### src/rtl/scale_acc_sched.sv
// Round-robin scheduler that runs one granted sample through scale, threshold-accumulate
// and output phases, returning the result with a per-requester completion pulse.
module scale_acc_sched #(
  parameter int unsigned   NREQ      = 4,
  parameter int unsigned   DW        = 32,
  parameter logic [15:0]   SCALE_Q8  = 16'd384,
  parameter logic [DW-1:0] THRESHOLD = DW'(2)
) (
  input  logic               clk,
  input  logic               rst_n,
  input  logic [NREQ-1:0]    req,
  input  logic [NREQ*DW-1:0] data_in,
  output logic [NREQ-1:0]    grant,
  output logic [NREQ-1:0]    done,
  output logic [DW-1:0]      data_out,
  output logic               valid_out,
  output logic               busy,
  output logic [1:0]         state_dbg
);

  // Handshake: a requester raises req and holds it until its done pulse; the job is
  // committed at the grant edge (data_in sampled there) and always runs to completion.

  localparam int unsigned IW = $clog2(NREQ);

  typedef enum logic [1:0] {
    IDLE   = 2'd0,
    SCALE  = 2'd1,
    ACCUM  = 2'd2,
    OUTPUT = 2'd3
  } state_t;

  state_t            state;
  logic [IW-1:0]     last_winner;
  logic [IW-1:0]     pick_idx;
  logic [IW-1:0]     cand_idx;
  logic              pick_valid;
  logic [NREQ-1:0]   pick_onehot;
  logic [DW-1:0]     pick_data;
  logic [DW-1:0]     sample_r;
  logic [DW-1:0]     temp_r;
  logic [DW-1:0]     acc_r;
  logic [DW+15:0]    product;
  int                cand;

  assign state_dbg = state;

  // Search starts just after the previous winner so every requester gets a turn.
  always_comb begin
    pick_valid  = 1'b0;
    pick_idx    = '0;
    pick_onehot = '0;
    cand        = 0;
    cand_idx    = '0;
    for (int k = 1; k <= int'(NREQ); k++) begin
      cand     = (int'(last_winner) + k) % int'(NREQ);
      cand_idx = cand[IW-1:0];
      if (!pick_valid && req[cand_idx]) begin
        pick_valid  = 1'b1;
        pick_idx    = cand_idx;
      end
    end
    if (pick_valid) pick_onehot[pick_idx] = 1'b1;
    pick_data = data_in[int'(pick_idx)*int'(DW) +: DW];
  end

  assign product = {16'd0, sample_r} * {{DW{1'b0}}, SCALE_Q8};

  always_ff @(posedge clk or negedge rst_n) begin
    if (!rst_n) begin
      state       <= IDLE;
      grant       <= '0;
      done        <= '0;
      valid_out   <= 1'b0;
      busy        <= 1'b0;
      data_out    <= '0;
      sample_r    <= '0;
      temp_r      <= '0;
      acc_r       <= '0;
      last_winner <= IW'(NREQ - 1);
    end else begin
      done      <= '0;
      valid_out <= 1'b0;
      case (state)
        IDLE: begin
          if (pick_valid) begin
            sample_r    <= pick_data;
            grant       <= pick_onehot;
            last_winner <= pick_idx;
            busy        <= 1'b1;
            state       <= SCALE;
          end
        end
        SCALE: begin
          // Q8.8 multiply: drop the fractional byte, keep the low DW bits.
          temp_r <= product[DW+7:8];
          acc_r  <= {{(DW-8){1'b0}}, SCALE_Q8[15:8]};
          state  <= ACCUM;
        end
        ACCUM: begin
          if (temp_r > THRESHOLD) acc_r <= acc_r + temp_r;
          state <= OUTPUT;
        end
        OUTPUT: begin
          data_out  <= acc_r;
          valid_out <= 1'b1;
          done      <= grant;
          grant     <= '0;
          busy      <= 1'b0;
          state     <= IDLE;
        end
        default: state <= IDLE;
      endcase
    end
  end

endmodule

### config.mk
export PLATFORM = ihp-sg13g2
export DESIGN_NAME = scale_acc_sched
export DESIGN_NICKNAME = d
export VERILOG_FILES = /design/src/rtl/scale_acc_sched.sv
export SDC_FILE = /design/constraint.sdc
export NUM_CORES = 1
export LEC_CHECK = 0
export ABC_AREA = 0
export BUFFER_PORTS_ARGS = -buffer_cell sg13g2_buf_2
export CORE_MARGIN = 35
export CORE_UTILIZATION = 55
export DETAILED_ROUTE_END_ITERATION = 16
export GPL_TIMING_DRIVEN = 0
export PLACE_DENSITY = 0.88
export SLEW_MARGIN = 40
export SYNTH_ARGS = -nofsm -noshare
export SYNTH_HDL_FRONTEND = slang
export SYNTH_SLANG_ARGS = --single-unit
export TNS_END_PERCENT = 10
### constraint.sdc
create_clock -name clk -period 3.1 [get_ports clk]
set_clock_uncertainty 0.05 [all_clocks]
set_input_delay 0.31 -clock clk [delete_from_list [all_inputs] [get_ports clk]]
set_output_delay 0.31 -clock clk [all_outputs]
set_load 0.01 [all_outputs]
# --- After elaboration in Yosys (flattened, before gate mapping) ---
# Cells that the tools add are included.
totals:
  output_inout_bits: 44
  register_bits: 142
op_classes:
  n_addsub: 5
  n_eq_ne: 5
  n_shift: 1
  n_reduce_logical: 13
  order_cmp: 7
  mux: 28
  multipliers: 1
ops:
  columns: ["op", "count"]
  rows:
  - ["128-bit by 8-bit indexed part select with 32-bit output", 1]
  - ["32-bit case mux with 2 select lines", 1]
  - ["32-bit by 2-bit multiplier with 33-bit output (second input constant)", 1]
  - ["32-bit adder", 1]
  - ["32-bit by 2-bit greater-than comparator with 1-bit output (second input constant)", 1]
  - ["32-bit 2-to-1 mux", 1]
  - ["2-bit by 3-bit less-than comparator with 1-bit output (second input constant)", 5]
  - ["1-bit 2-to-1 mux", 11]
  - ["2-bit 2-to-1 mux", 5]
  - ["1-bit binary-select mux with 2-bit select", 4]
  - ["4-bit 2-to-1 mux", 2]
  - ["2-bit case mux with 4 select lines", 1]
  - ["4-bit case mux with 2 select lines", 1]
  - ["2-bit AND reduction", 3]
  - ["2-bit by 1-bit adder with 2-bit output (second input constant)", 2]
  - ["2-bit adder (second input constant)", 2]
  - ["2-bit == test (second input constant)", 2]
  - ["1-bit logical AND", 4]
  - ["2-bit inequality test (second input constant)", 2]
  - ["2-bit nonzero test", 2]
  - ["1-bit zero test", 3]
  - ["1-bit demux with 2-bit select", 1]
  - ["2-bit by 1-bit == test with 1-bit output (second input constant)", 1]
  - ["2-bit by 1-bit greater-or-equal comparator with 1-bit output (second input constant)", 1]
  - ["2 further kinds", 2]

# --- Longest topological paths before layout ---
# Gate-level depths: netlist of the first run.
depth:
  depth_word: 19
  mapped_depth: 15
  ltp_nobuf: 12

# --- Least setup slack after synthesis of the first run ---
# OpenSTA, ideal clock, no wires.
synth_timing:
  path_kind: "register to register"
  from: "reg sample_r[1]"
  to: "reg temp_r[30]"
  path_stages_with_launch: 16
  setup_time_ps: 128
  setup_slack_ps: 1156
  arrival_time_ps: 1765
  cell_sequence: "dfrbpq_1 buf_8 nand4_1 nand4_1 buf_8 o21ai_1 a22oi_1 nor2_2 a221oi_1 buf_2 a22oi_1 a221oi_1 o21ai_1 mux2_1 xor2_1 o21ai_1"
synth_via:
  elab_chain_cells: 1
synth_rtl:
  columns: ["item", "line", "text"]
  rows:
  - ["start, declared", "40", "logic [DW-1:0] sample_r;"]
  - ["start signal, assigned", "87", "sample_r <= pick_data;"]
  - ["32-bit by 2-bit multiplier with 33-bit output", "67", "assign product = {16'd0, sample_r} * {{DW{1'b0}}, SCALE_Q8};"]
  - ["end signal, assigned", "96", "temp_r <= product[DW+7:8];"]
  - ["end, declared", "41", "logic [DW-1:0] temp_r;"]
# No other way between the ends.
# A chain may end at the register's enable or synchronous reset.

# --- Worst setup path after layout of the first run ---
layout_timing:
  from: "reg temp_r[10]"
  to: "reg acc_r[30]"
layout_via:
  elab_chain_cells: 3
  elab_cells_between_ends: 6
layout_rtl:
  columns: ["item", "line", "text"]
  rows:
  - ["32-bit adder or 32-bit by 2-bit greater-than comparator with 1-bit output (tied branches)", "101", "if (temp_r > THRESHOLD) acc_r <= acc_r + temp_r;"]
  - ["32-bit 2-to-1 mux or 2-bit inequality test (tied branches)", null, null]
  - ["32-bit case mux with 2 select lines or 2-bit AND reduction (tied branches)", null, null]
  - ["end signal, assigned", "97", "acc_r <= {{(DW-8){1'b0}}, SCALE_Q8[15:8]};"]
  - ["end signal, assigned", "101", null]
  - ["end, declared", "42", "logic [DW-1:0] acc_r;"]
# Parallel ways exist; a longest one is shown, timed or not. The select of a mux whose other input is x is not followed.

==> results of run 1 <==
## layout make-up
type | instances | area [um2]
multi-input cells | 792 | 8930
fillers | 1354 | 9010
inverters | 42 | 229
clock buffers | 49 | 1500
flip-flops and latches | 142 | 6960
repair buffers | 263 | 2230
clock inverters | 14 | 76.2
plain buffers | 114 | 943
## worst max-delay path, cell delays in order (launching register included)
cell and delay (ns):
sg13g2_dfrbpq_1 0.17, sg13g2_buf_2 0.10, sg13g2_buf_1 0.20, sg13g2_xnor2_1 0.14, sg13g2_or4_1 0.12, sg13g2_nand4_1 0.13, sg13g2_a221oi_1 0.31, sg13g2_and3_1 0.20
sg13g2_a21o_1 0.14, sg13g2_nor3_1 0.06, sg13g2_nor3_1 0.17, sg13g2_a21o_1 0.17, sg13g2_xor2_1 0.14, sg13g2_a21oi_1 0.09, sg13g2_o21ai_1 0.10
## registers in the layout, summed over array words and instances, names as in the netlist
name	flops
data_out	32
busy	1
state_dbg	2
acc_r	32
last_winner	2
sample_r	32
grant	4
valid_out	1
done	4
temp_r	32
## layout by cell type, fill, tap and decap left out, types with 18 or more instances in the layout
| master | instances |
|---|---|
| sg13g2_mux4_1 | 32 |
| sg13g2_dfrbpq_1 | 142 |
| sg13g2_xor2_1 | 28 |
| sg13g2_xnor2_1 | 54 |
| sg13g2_nor3_1 | 18 |
| sg13g2_mux2_1 | 42 |
| sg13g2_inv_1 | 56 |
| sg13g2_nor2_1 | 53 |
| sg13g2_nand2_1 | 141 |
| sg13g2_buf_2 | 192 |
| sg13g2_buf_8 | 38 |
| sg13g2_or2_1 | 18 |
| sg13g2_and2_1 | 27 |
| sg13g2_a21oi_1 | 57 |
| sg13g2_o21ai_1 | 153 |
| sg13g2_buf_1 | 179 |
| sg13g2_nand3_1 | 41 |
| sg13g2_a21o_1 | 19 |
## cells in the mapped netlist (19+ instances only)
cell type	number
sg13g2_buf_1	93
sg13g2_dfrbpq_1	142
sg13g2_nand2_1	141
sg13g2_mux4_1	32
sg13g2_and2_1	27
sg13g2_a21o_1	19
sg13g2_nor2_1	53
sg13g2_inv_1	42
sg13g2_o21ai_1	153
sg13g2_xor2_1	28
sg13g2_xnor2_1	54
sg13g2_nand3_1	41
sg13g2_a21oi_1	57
sg13g2_mux2_1	42
## cells by family after synthesis
kind of cell           synth area share (%)
AND/OR/NAND/NOR                        19.2
AO/OA/AOI/OAI                          14.5
buffers and inverters                  6.87
flip-flops                             40.8
XOR/XNOR                               6.98
multiplexers                           11.6
## final timing paths
check / start / endpoint / slack [ns]
max reg2reg: temp_r[10] / acc_r[30] / 0.68
min: req[2] / state_dbg[0] / 0.22
min reg2reg: data_out[8] / data_out[8] / 0.23
min in group asynchronous: rst_n / acc_r[8] / 0.31
max: temp_r[10] / acc_r[30] / 0.68
max in group asynchronous: rst_n / done[0] / 1.96
## routing by layer
metal	vias to the layer above	wire length [um]	global-route usage, %
Metal3	366	20200	15.2
Metal5	-	0	0
Metal2	4095	19100	19.7
Metal4	0	2120	0.280
Metal1	4556	-	-
## through the flow
step / cells / util (%) / total power, W
6_report: 1416 / 69.8 / 0.0111
5_1_grt: 1416 / 69.8 / 0.0118
4_1_cts: 1416 / 69.8 / 0.0111
3_5_place_dp: 1353 / 64.5 / 0.00887
3_3_place_gp: 1267 / 62.5 / 0.00847
2_1_floorplan: 1090 / - / 0.00751
## power by group
group | switching, W | internal, W
clock network | 0.000670 | 0.00154
registers | 0.000263 | 0.00360
logic | 0.00276 | 0.00229
==> impl_metrics.json, run 1 <==
{
  "dpl_cell_area_um2": 19300,
  "dieArea_um2": 60600,
  "finalSetupTns_ns": 0,
  "synth.cell_area_um2": 17100,
  "start_util_pct": 57.1,
  "hold_slack_ns": 0.224,
  "grt_start_max_net_pins": 17,
  "tritoncts": "done",
  "failed_checks": "max-fanout violations",
  "synth_largest_area_cell": "sg13g2_dfrbpq_1",
  "synth_top_flop_cell": "sg13g2_dfrbpq_1",
  "stdcell_area_um2": 20900,
  "cts.sinks": 142,
  "timing.slew.headroom_pct": 83.4,
  "floorplan.die.width_um": 246,
  "die_height_um": 246,
  "report.final.setup_viol": 0,
  "hold_class": "in -> reg",
  "final_ws_setup_ns": 0.679,
  "max_fanout_violation_count": 1,
  "synthesis.instances": 1090,
  "final.min_clock_period_ns": 2.42,
  "clock-root-buffer": "sg13g2_buf_8",
  "cts-hold-fix-buffers": 0,
  "cts_setup_buffers": 0,
  "share_of_synthesized_area_occupied_by_flip_flops_and_latches_pct": 40.8,
  "cts-buffers-inserted": 49,
  "first_global_vias": 8693,
  "synth_top_cells_by_area": "sg13g2_dfrbpq_1 (41%), sg13g2_o21ai_1 (8.1%), sg13g2_mux4_1 (7.1%)",
  "crit_type": "reg -> reg",
  "ir_worst_vdd_v": 0.00925,
  "clock_path_buffers": 3,
  "drt_pass_1_iters": 5,
  "tightestPinTransition_ns": 0.416,
  "clk-insertion-delay-late_ns": 0.38,
  "count_of_pins_on_the_block_boundary": 178,
  "crit_path_max_fanout": 8,
  "grt_pass1_wl_mm": 61.4,
  "grt_overflow": 0,
  "cts.clk_slew.worst_paths_ns": 0.03,
  "remaining_drc_errors": 0,
  "nets": 1538,
  "num_antenna_cells": 0,
  "grt_antenna_before_repair": 0,
  "finalCritPeriodShare_pct": 78.1,
  "globalplace.congestion": 0.615,
  "core.rowCount": 45,
  "result_of_the_run": "finished with violations",
  "yosys_warnings": 1,
  "cts_max_level": 5,
  "detailroute.via_count": 9017,
  "power.static_leakage_nw": 725,
  "hold_viol": 0,
  "drive_gt1_share_pct": 17.6,
  "pwr_density_cell_nw_per_um2": 533,
  "synth_area_per_cell_um2": 15.7,
  "reg2regPathDepth": 14,
  "drt-wirelength-per-cell_um": 29.2,
  "core_region_um2": 29900,
  "post-synth-top-area-fraction_pct": 40.8,
  "critPathRequiredTime_ns": 3.29,
  "post_cts_resize_count": 0,
  "fmax_mhz": 413,
  "yosys_register_bits": 142,
  "ant_nets": 0,
  "n_tap_cell": 0,
  "buffer_ports.inserted": 177,
  "detailed_placer_s_ending_hpwl_mm": 33.6,
  "detail_route.vias_per_cell": 6.37,
  "synthToLayoutAreaGrowth_pct": 22.3,
  "drt_iter0_drc": 507,
  "rsz_0062_raised_after_global_routing": "false",
  "critical_path.endpoint_type": "register",
  "worst_setup_path_start_kind": "register",
  "mappedNetlistNets": 1224,
  "slew_limit_fails": 0,
  "maxCapViolations": 0,
  "placement.setup.worst_slack_ns": 0.710,
  "final_routed_wirelength_across_all_metal_layers_mm": 41.4,
  "post_synth_num_cell_types": 32,
  "data_arrival_time_of_the_critical_path_ns": 2.61,
  "timing.hold.worst_path_depth": 3,
  "grt_util_all_layers_pct": 8.68
}
No activity file was read; power rests on OpenSTA's default activity.
==> inputs of run 2 (changes only) <==
--- a/config.mk
+++ b/config.mk
@@ -5,10 +5,10 @@
 export SDC_FILE = /design/constraint.sdc
 export NUM_CORES = 1
 export LEC_CHECK = 0
-export ABC_AREA = 0
+export ABC_AREA = 1
 export BUFFER_PORTS_ARGS = -buffer_cell sg13g2_buf_2
 export CORE_MARGIN = 35
-export CORE_UTILIZATION = 55
+export CORE_UTILIZATION = 52
 export DETAILED_ROUTE_END_ITERATION = 16
 export GPL_TIMING_DRIVEN = 0
 export PLACE_DENSITY = 0.88
==> constraint.sdc (replaced) <==
create_clock -name clk -period 2.1 [get_ports clk]
set_clock_uncertainty 0.05 [all_clocks]
set_input_delay 0.21 -clock clk [delete_from_list [all_inputs] [get_ports clk]]
set_output_delay 0.21 -clock clk [all_outputs]
set_load 0.01 [all_outputs]
==> run 2 against run 1 <==
Against the previous run: the flow finishes with violations (max-fanout violations, negative setup slack); setup slack worse by 1.5 ns; hold slack lost 0.21 ns; global-route usage rose by 3.4 points; maximum frequency fell by 17%; non-clock buffer count grew 248; count of clock-buffer cells in the layout unchanged; sequential cell count did not move; synthesized cell count grew 10%; final area rose by 10%; critical path depth rose by 21; cell count up 29%.
==> impl_metrics.json, run 2 <==
{
  "most_frequent_cells_in_the_layout": "sg13g2_buf_1 (331), sg13g2_buf_2 (241), sg13g2_inv_1 (186)",
  "crit_type": "reg -> reg",
  "crit_path_max_fanout": 3,
  "synthesis.instances": 1204,
  "core.rowCount": 46,
  "cpMaxStageDelayCell": "sg13g2_o21ai_1",
  "failed_checks": "max-fanout violations, negative setup slack",
  "synth_top_cells_by_area": "sg13g2_dfrbpq_1 (43%), sg13g2_nand2_1 (7.0%), sg13g2_nor2_1 (5.9%)",
  "detail_route.vias_per_cell": 6.53,
  "cts.sinks": 142,
  "nets": 1950,
  "cts-buffers-inserted": 49,
  "share_of_synthesized_area_occupied_by_flip_flops_and_latches_pct": 42.7,
  "drive_gt1_share_pct": 23.2,
  "die_height_um": 247,
  "hold_viol": 0,
  "cts_max_level": 5,
  "drt_pass_1_iters": 5,
  "clock_path_buffers": 3,
  "multi_input_comb_area_um2": 7860,
  "mappedNetlistNets": 1338,
  "synthToLayoutAreaGrowth_pct": 41.0,
  "post-synth-top-area-fraction_pct": 42.7,
  "dr_wl_metal4_mm": 9.55,
  "stdcell_area_um2": 23000,
  "start_util_pct": 53.0,
  "data_arrival_time_of_the_critical_path_ns": 3.13,
  "synth_top_flop_cell": "sg13g2_dfrbpq_1",
  "grt_antenna_before_repair": 0,
  "clock-root-buffer": "sg13g2_buf_8",
  "timing.slew.headroom_pct": 88.5,
  "fin_cells": 1828,
  "num_antenna_cells": 0,
  "finalCoreUtilization_pct": 74.8,
  "grt_pass1_wl_mm": 84.6,
  "worst_setup_path_start_kind": "register",
  "synth_cell_count_leaders": "sg13g2_inv_1 (177), sg13g2_nand2_1 (157), sg13g2_dfrbpq_1 (142)",
  "final-seq-area_um2": 6970,
  "mostFrequentLayoutCell": "sg13g2_buf_1",
  "report.final.setup_viol": 51,
  "ant_nets": 0,
  "post_synth_num_cell_types": 30,
  "grt_start_max_net_pins": 17,
  "dpl.cell_count": 1445,
  "grt_overflow": 0,
  "tritoncts": "done",
  "final.fill_count": 1152,
  "final_ws_setup_ns": -0.814,
  "clk-insertion-delay-late_ns": 0.38,
  "synth_area_per_cell_um2": 13.5,
  "yosys_warnings": 1,
  "synth_largest_area_cell": "sg13g2_dfrbpq_1",
  "cts.clk_slew.worst_paths_ns": 0.03,
  "detailed_placer_s_ending_hpwl_mm": 33.0,
  "yosys_register_bits": 142,
  "globalplace.congestion": 0.618,
  "max_fanout_violation_count": 1,
  "floorplan.die.width_um": 247,
  "synth.cell_area_um2": 16300,
  "final.min_clock_period_ns": 2.91,
  "first_global_vias": 11400,
  "final_routed_wirelength_across_all_metal_layers_mm": 57.3,
  "tightestPinTransition_ns": 0.288,
  "buffer_ports.inserted": 177,
  "routedLengthmetal2_mm": 24.4,
  "result_of_the_run": "finished with violations",
  "drt-wirelength-per-cell_um": 31.4,
  "path_common_cell": "sg13g2_nand2_2",
  "hold_class": "in -> reg",
  "critPathMaxStageDelay_ns": 0.21,
  "dieArea_um2": 61000,
  "finalCritPeriodShare_pct": 139,
  "detailroute.via_count": 11900,
  "drt_iter0_drc": 1185,
  "remaining_drc_errors": 0,
  "critPathRequiredTime_ns": 2.31,
  "rrSetupSlack_ns": -0.81,
  "slew_limit_fails": 0,
  "n_tap_cell": 0,
  "top_layer": "Metal5",
  "wl_metal3_mm": 23.2,
  "core_region_um2": 30700,
  "post-synth-top-count-cell": "sg13g2_inv_1",
  "hold_slack_ns": 0.0187,
  "grt_util_all_layers_pct": 12.1,
  "rsz_0062_raised_after_global_routing": "true",
  "fmax_mhz": 343,
  "maxCapViolations": 0,
  "critical_path.endpoint_type": "register",
  "dpl_cell_area_um2": 18400,
  "count_of_pins_on_the_block_boundary": 178
}
==> run 2: changes by cell type in the layout (fill, tap and decap cells not counted), moves of 25 or more <==
cell / change
sg13g2_buf_1: +152
sg13g2_inv_1: +130
sg13g2_nand2_2: +75
sg13g2_nor2_1: +75
sg13g2_buf_2: +49
sg13g2_o21ai_1: -49
sg13g2_mux2_1: -41
sg13g2_a21oi_1: +40
sg13g2_mux4_1: -32
sg13g2_dlygate4sd3_1: +25
==> run 2: critical path: cells and delay by family, from the launching register on <==
kind / cells / cell delay (ns)
simple gates: 33 / 2.26
compound gates: 1 / 0.21
buf+inv: 1 / 0.11
flops: 1 / 0.19
==> run 2: layer usage <==
layer   global-route usage (%)  vias to the layer above
Metal4                    3.54                       21
Metal1                       -                     5272
Metal3                    17.3                     1270
Metal2                    29.2                     5375
Metal5                       0                        -
==> run 2: cell type report <==
cell class	count	share of cell area, %
Buffer	63	2.89
Inverter	179	4.31
Clock inverter	14	0.332
Sequential cell	142	30.3
Timing Repair Buffer	562	21.3
Clock buffer	49	6.55
Multi-Input combinational cell	819	34.2
==> run 2: kinds of logic after synthesis <==
group / after synthesis / share of synthesized area (%)
flip-flops: 142 / 42.7
XOR/XNOR: 63 / 5.61
AND/OR/NAND/NOR: 466 / 23.5
multiplexers: 1 / 0.111
AO/OA/AOI/OAI: 289 / 18.0
buffers and inverters: 243 / 10.1
==> run 2: final timing paths <==
kind | from | to | depth (start not counted)
worst max-delay path | acc_r[0] | acc_r[30] | 35
worst min-delay path | data_in[29] | sample_r[29] | 3
worst max register to register | acc_r[0] | acc_r[30] | 35
worst min register to register | data_out[22] | data_out[22] | 2
max in group asynchronous | rst_n | last_winner[1] | 5
min in group asynchronous | rst_n | sample_r[30] | 2
==> run 2: stage by stage <==
step,setup TNS (ns),worst slack [ns]
3_3_place_gp,-10.77,-0.504
6_report,-23.54,-0.814
5_1_grt,-32.03,-0.988
4_1_cts,-8.65,-0.350
3_5_place_dp,-14.06,-0.570
2_1_floorplan,-1.56,-0.238
==> run 2: what timing repair did <==
item	4_1_cts	5_1_grt
hold buffers	22	3
endpoints found under the hold margin	16	3
pin swaps	31	25
endpoints found under the setup margin	56	84
setup buffers	370	32
resized for setup	53	93
Power of run 2 is left out: the tool's default activity adds up to more than one toggle a clock period on the data nets, which glitch-free logic cannot reach.
==> inputs of run 3 (changes only) <==
--- a/config.mk
+++ b/config.mk
@@ -8,10 +8,11 @@
 export ABC_AREA = 1
 export BUFFER_PORTS_ARGS = -buffer_cell sg13g2_buf_2
 export CORE_MARGIN = 35
-export CORE_UTILIZATION = 52
+export CORE_UTILIZATION = 55
 export DETAILED_ROUTE_END_ITERATION = 16
+export GPL_ROUTABILITY_DRIVEN = 1
 export GPL_TIMING_DRIVEN = 0
-export PLACE_DENSITY = 0.88
+export PLACE_DENSITY = 0.91
 export SLEW_MARGIN = 40
 export SYNTH_ARGS = -nofsm -noshare
 export SYNTH_HDL_FRONTEND = slang
==> constraint.sdc (replaced) <==
create_clock -name clk -period 3.4 [get_ports clk]
set_clock_uncertainty 0.05 [all_clocks]
set_input_delay 0.34 -clock clk [delete_from_list [all_inputs] [get_ports clk]]
set_output_delay 0.34 -clock clk [all_outputs]
set_load 0.01 [all_outputs]
==> run 3 against run 2 <==
Against the previous run: the run ends with max-fanout violations unresolved; first-iteration DRC count fell by 66%; sequential share of layout area rose by 4.5 points; final area fell by 13%; routed wire length fell by 30%; via count fell by 25%; maximum frequency rose by 5.9%; cell count fell by 18%; critical endpoint is now temp_r[30].
==> impl_metrics.json, run 3 (synthesis gave the netlist of run 2 again) <==
{
  "ant_nets": 0,
  "hold_viol": 0,
  "post_cts_resize_count": 0,
  "wl_metal3_mm": 19.4,
  "n_tap_cell": 0,
  "detail_route.vias_per_cell": 5.96,
  "critPathRequiredTime_ns": 3.60,
  "mostFrequentLayoutCell": "sg13g2_inv_1",
  "die_height_um": 242,
  "timing.slew.headroom_pct": 89.8,
  "final.min_clock_period_ns": 2.75,
  "buffer_ports.inserted": 177,
  "most_frequent_cells_in_the_layout": "sg13g2_inv_1 (191), sg13g2_buf_2 (177), sg13g2_nand2_1 (157)",
  "globalplace.congestion": 0.619,
  "cts_setup_buffers": 0,
  "drt_iter0_drc": 407,
  "nets": 1630,
  "max_fanout_violation_count": 1,
  "dr_wl_metal4_mm": 2.01,
  "grt_antenna_before_repair": 0,
  "start_util_pct": 57.0,
  "path_common_cell": "sg13g2_nand2_1",
  "critPathMaxStageDelay_ns": 0.20,
  "data_arrival_time_of_the_critical_path_ns": 2.95,
  "drt_pass_1_iters": 5,
  "tritoncts": "done",
  "final_routed_wirelength_across_all_metal_layers_mm": 40.2,
  "grt_overflow": 0,
  "first_global_vias": 8726,
  "cts-buffers-inserted": 49,
  "routedLengthmetal2_mm": 18.8,
  "tightestPinTransition_ns": 0.256,
  "hold_class": "in -> reg",
  "drive_gt1_share_pct": 19.4,
  "cts.clk_slew.worst_paths_ns": 0.03,
  "report.final.setup_viol": 0,
  "cts.sinks": 142,
  "crit_type": "reg -> reg",
  "detailroute.via_count": 8990,
  "detailed_placer_s_ending_hpwl_mm": 32.5,
  "slew_limit_fails": 0,
  "fmax_mhz": 364,
  "maxCapViolations": 0,
  "drt-wirelength-per-cell_um": 26.7,
  "num_antenna_cells": 0,
  "clock-root-buffer": "sg13g2_buf_8",
  "core.rowCount": 44,
  "grt_start_max_net_pins": 17,
  "cts-hold-fix-buffers": 0,
  "failed_checks": "max-fanout violations",
  "dieArea_um2": 58600,
  "count_of_pins_on_the_block_boundary": 178,
  "result_of_the_run": "finished with violations",
  "worst_setup_path_start_kind": "register",
  "grt_pass1_wl_mm": 60.3,
  "grt_util_all_layers_pct": 8.98,
  "core_region_um2": 28600,
  "rsz_0062_raised_after_global_routing": "false",
  "synthToLayoutAreaGrowth_pct": 22.4,
  "clk-insertion-delay-late_ns": 0.38,
  "crit_path_max_fanout": 5,
  "floorplan.die.width_um": 242,
  "remaining_drc_errors": 0,
  "cpMaxStageDelayCell": "sg13g2_dfrbpq_1",
  "finalCritPeriodShare_pct": 80.9,
  "cts_max_level": 5,
  "critical_path.endpoint_type": "register",
  "clock_path_buffers": 3,
  "finalSetupTns_ns": 0
}
==> run 3: changes by cell type in the layout (fill, tap and decap cells not counted), sizes merged <==
cell,change
dlygate4sd3,-25
buf,-295
==> run 3: layout make-up <==
| class | instances | area [um2] |
|---|---|---|
| fill | 1316 | 8640 |
| multi-input combinational | 819 | 7690 |
| sequential | 142 | 6960 |
| timing repair buffer | 241 | 2070 |
| clock buffer | 49 | 1500 |
| inverter | 179 | 978 |
| buffer | 64 | 664 |
| clock inverter | 14 | 76.2 |
==> run 3: worst max-delay path, delay by kind of cell, from the launching register on <==
kind                   cells  cell delay, ns
buffers and inverters      1            0.09
AND/OR/NAND/NOR           18            1.21
AO/OA/AOI/OAI              7            0.83
flip-flops                 1            0.20
XOR/XNOR                   2            0.27
==> run 3: layer usage <==
layer / part of all wire (%) / global-route usage, % / up-vias
Metal1: - / - / 4636
Metal2: 47 / 20.4 / 3998
Metal3: 48 / 15.7 / 354
Metal4: 5.0 / 0.265 / 2
Metal5: 0.012 / 0 / -
==> run 3: worst paths after layout <==
check	startpoint	endpoint	slack (ns)	cells after the start
worst max-delay path	sample_r[3]	temp_r[30]	0.65	28
worst max register to register	sample_r[3]	temp_r[30]	0.65	28
min in group asynchronous	rst_n	valid_out	0.42	3
max in group asynchronous	rst_n	acc_r[9]	2.17	5
worst min register to register	data_out[17]	data_out[17]	0.23	2
worst min-delay path	data_in[40]	sample_r[8]	0.14	3
==> run 3: stage by stage <==
step / util [%] / cells / hold slack [ns] / setup WS, ns / cell area [um2]
floorplan: - / 1204 / 0.240 / 1.06 / 16300
global placement: 62.6 / 1381 / 0.227 / 0.819 / 17900
detailed placement: 64.2 / 1445 / 0.226 / 0.732 / 18400
CTS: 69.8 / 1508 / 0.102 / 0.674 / 19900
global route: 69.8 / 1508 / 0.109 / 0.384 / 19900
finish: 69.8 / 1508 / 0.138 / 0.650 / 19900
Power of run 3 is left out for the same reason.
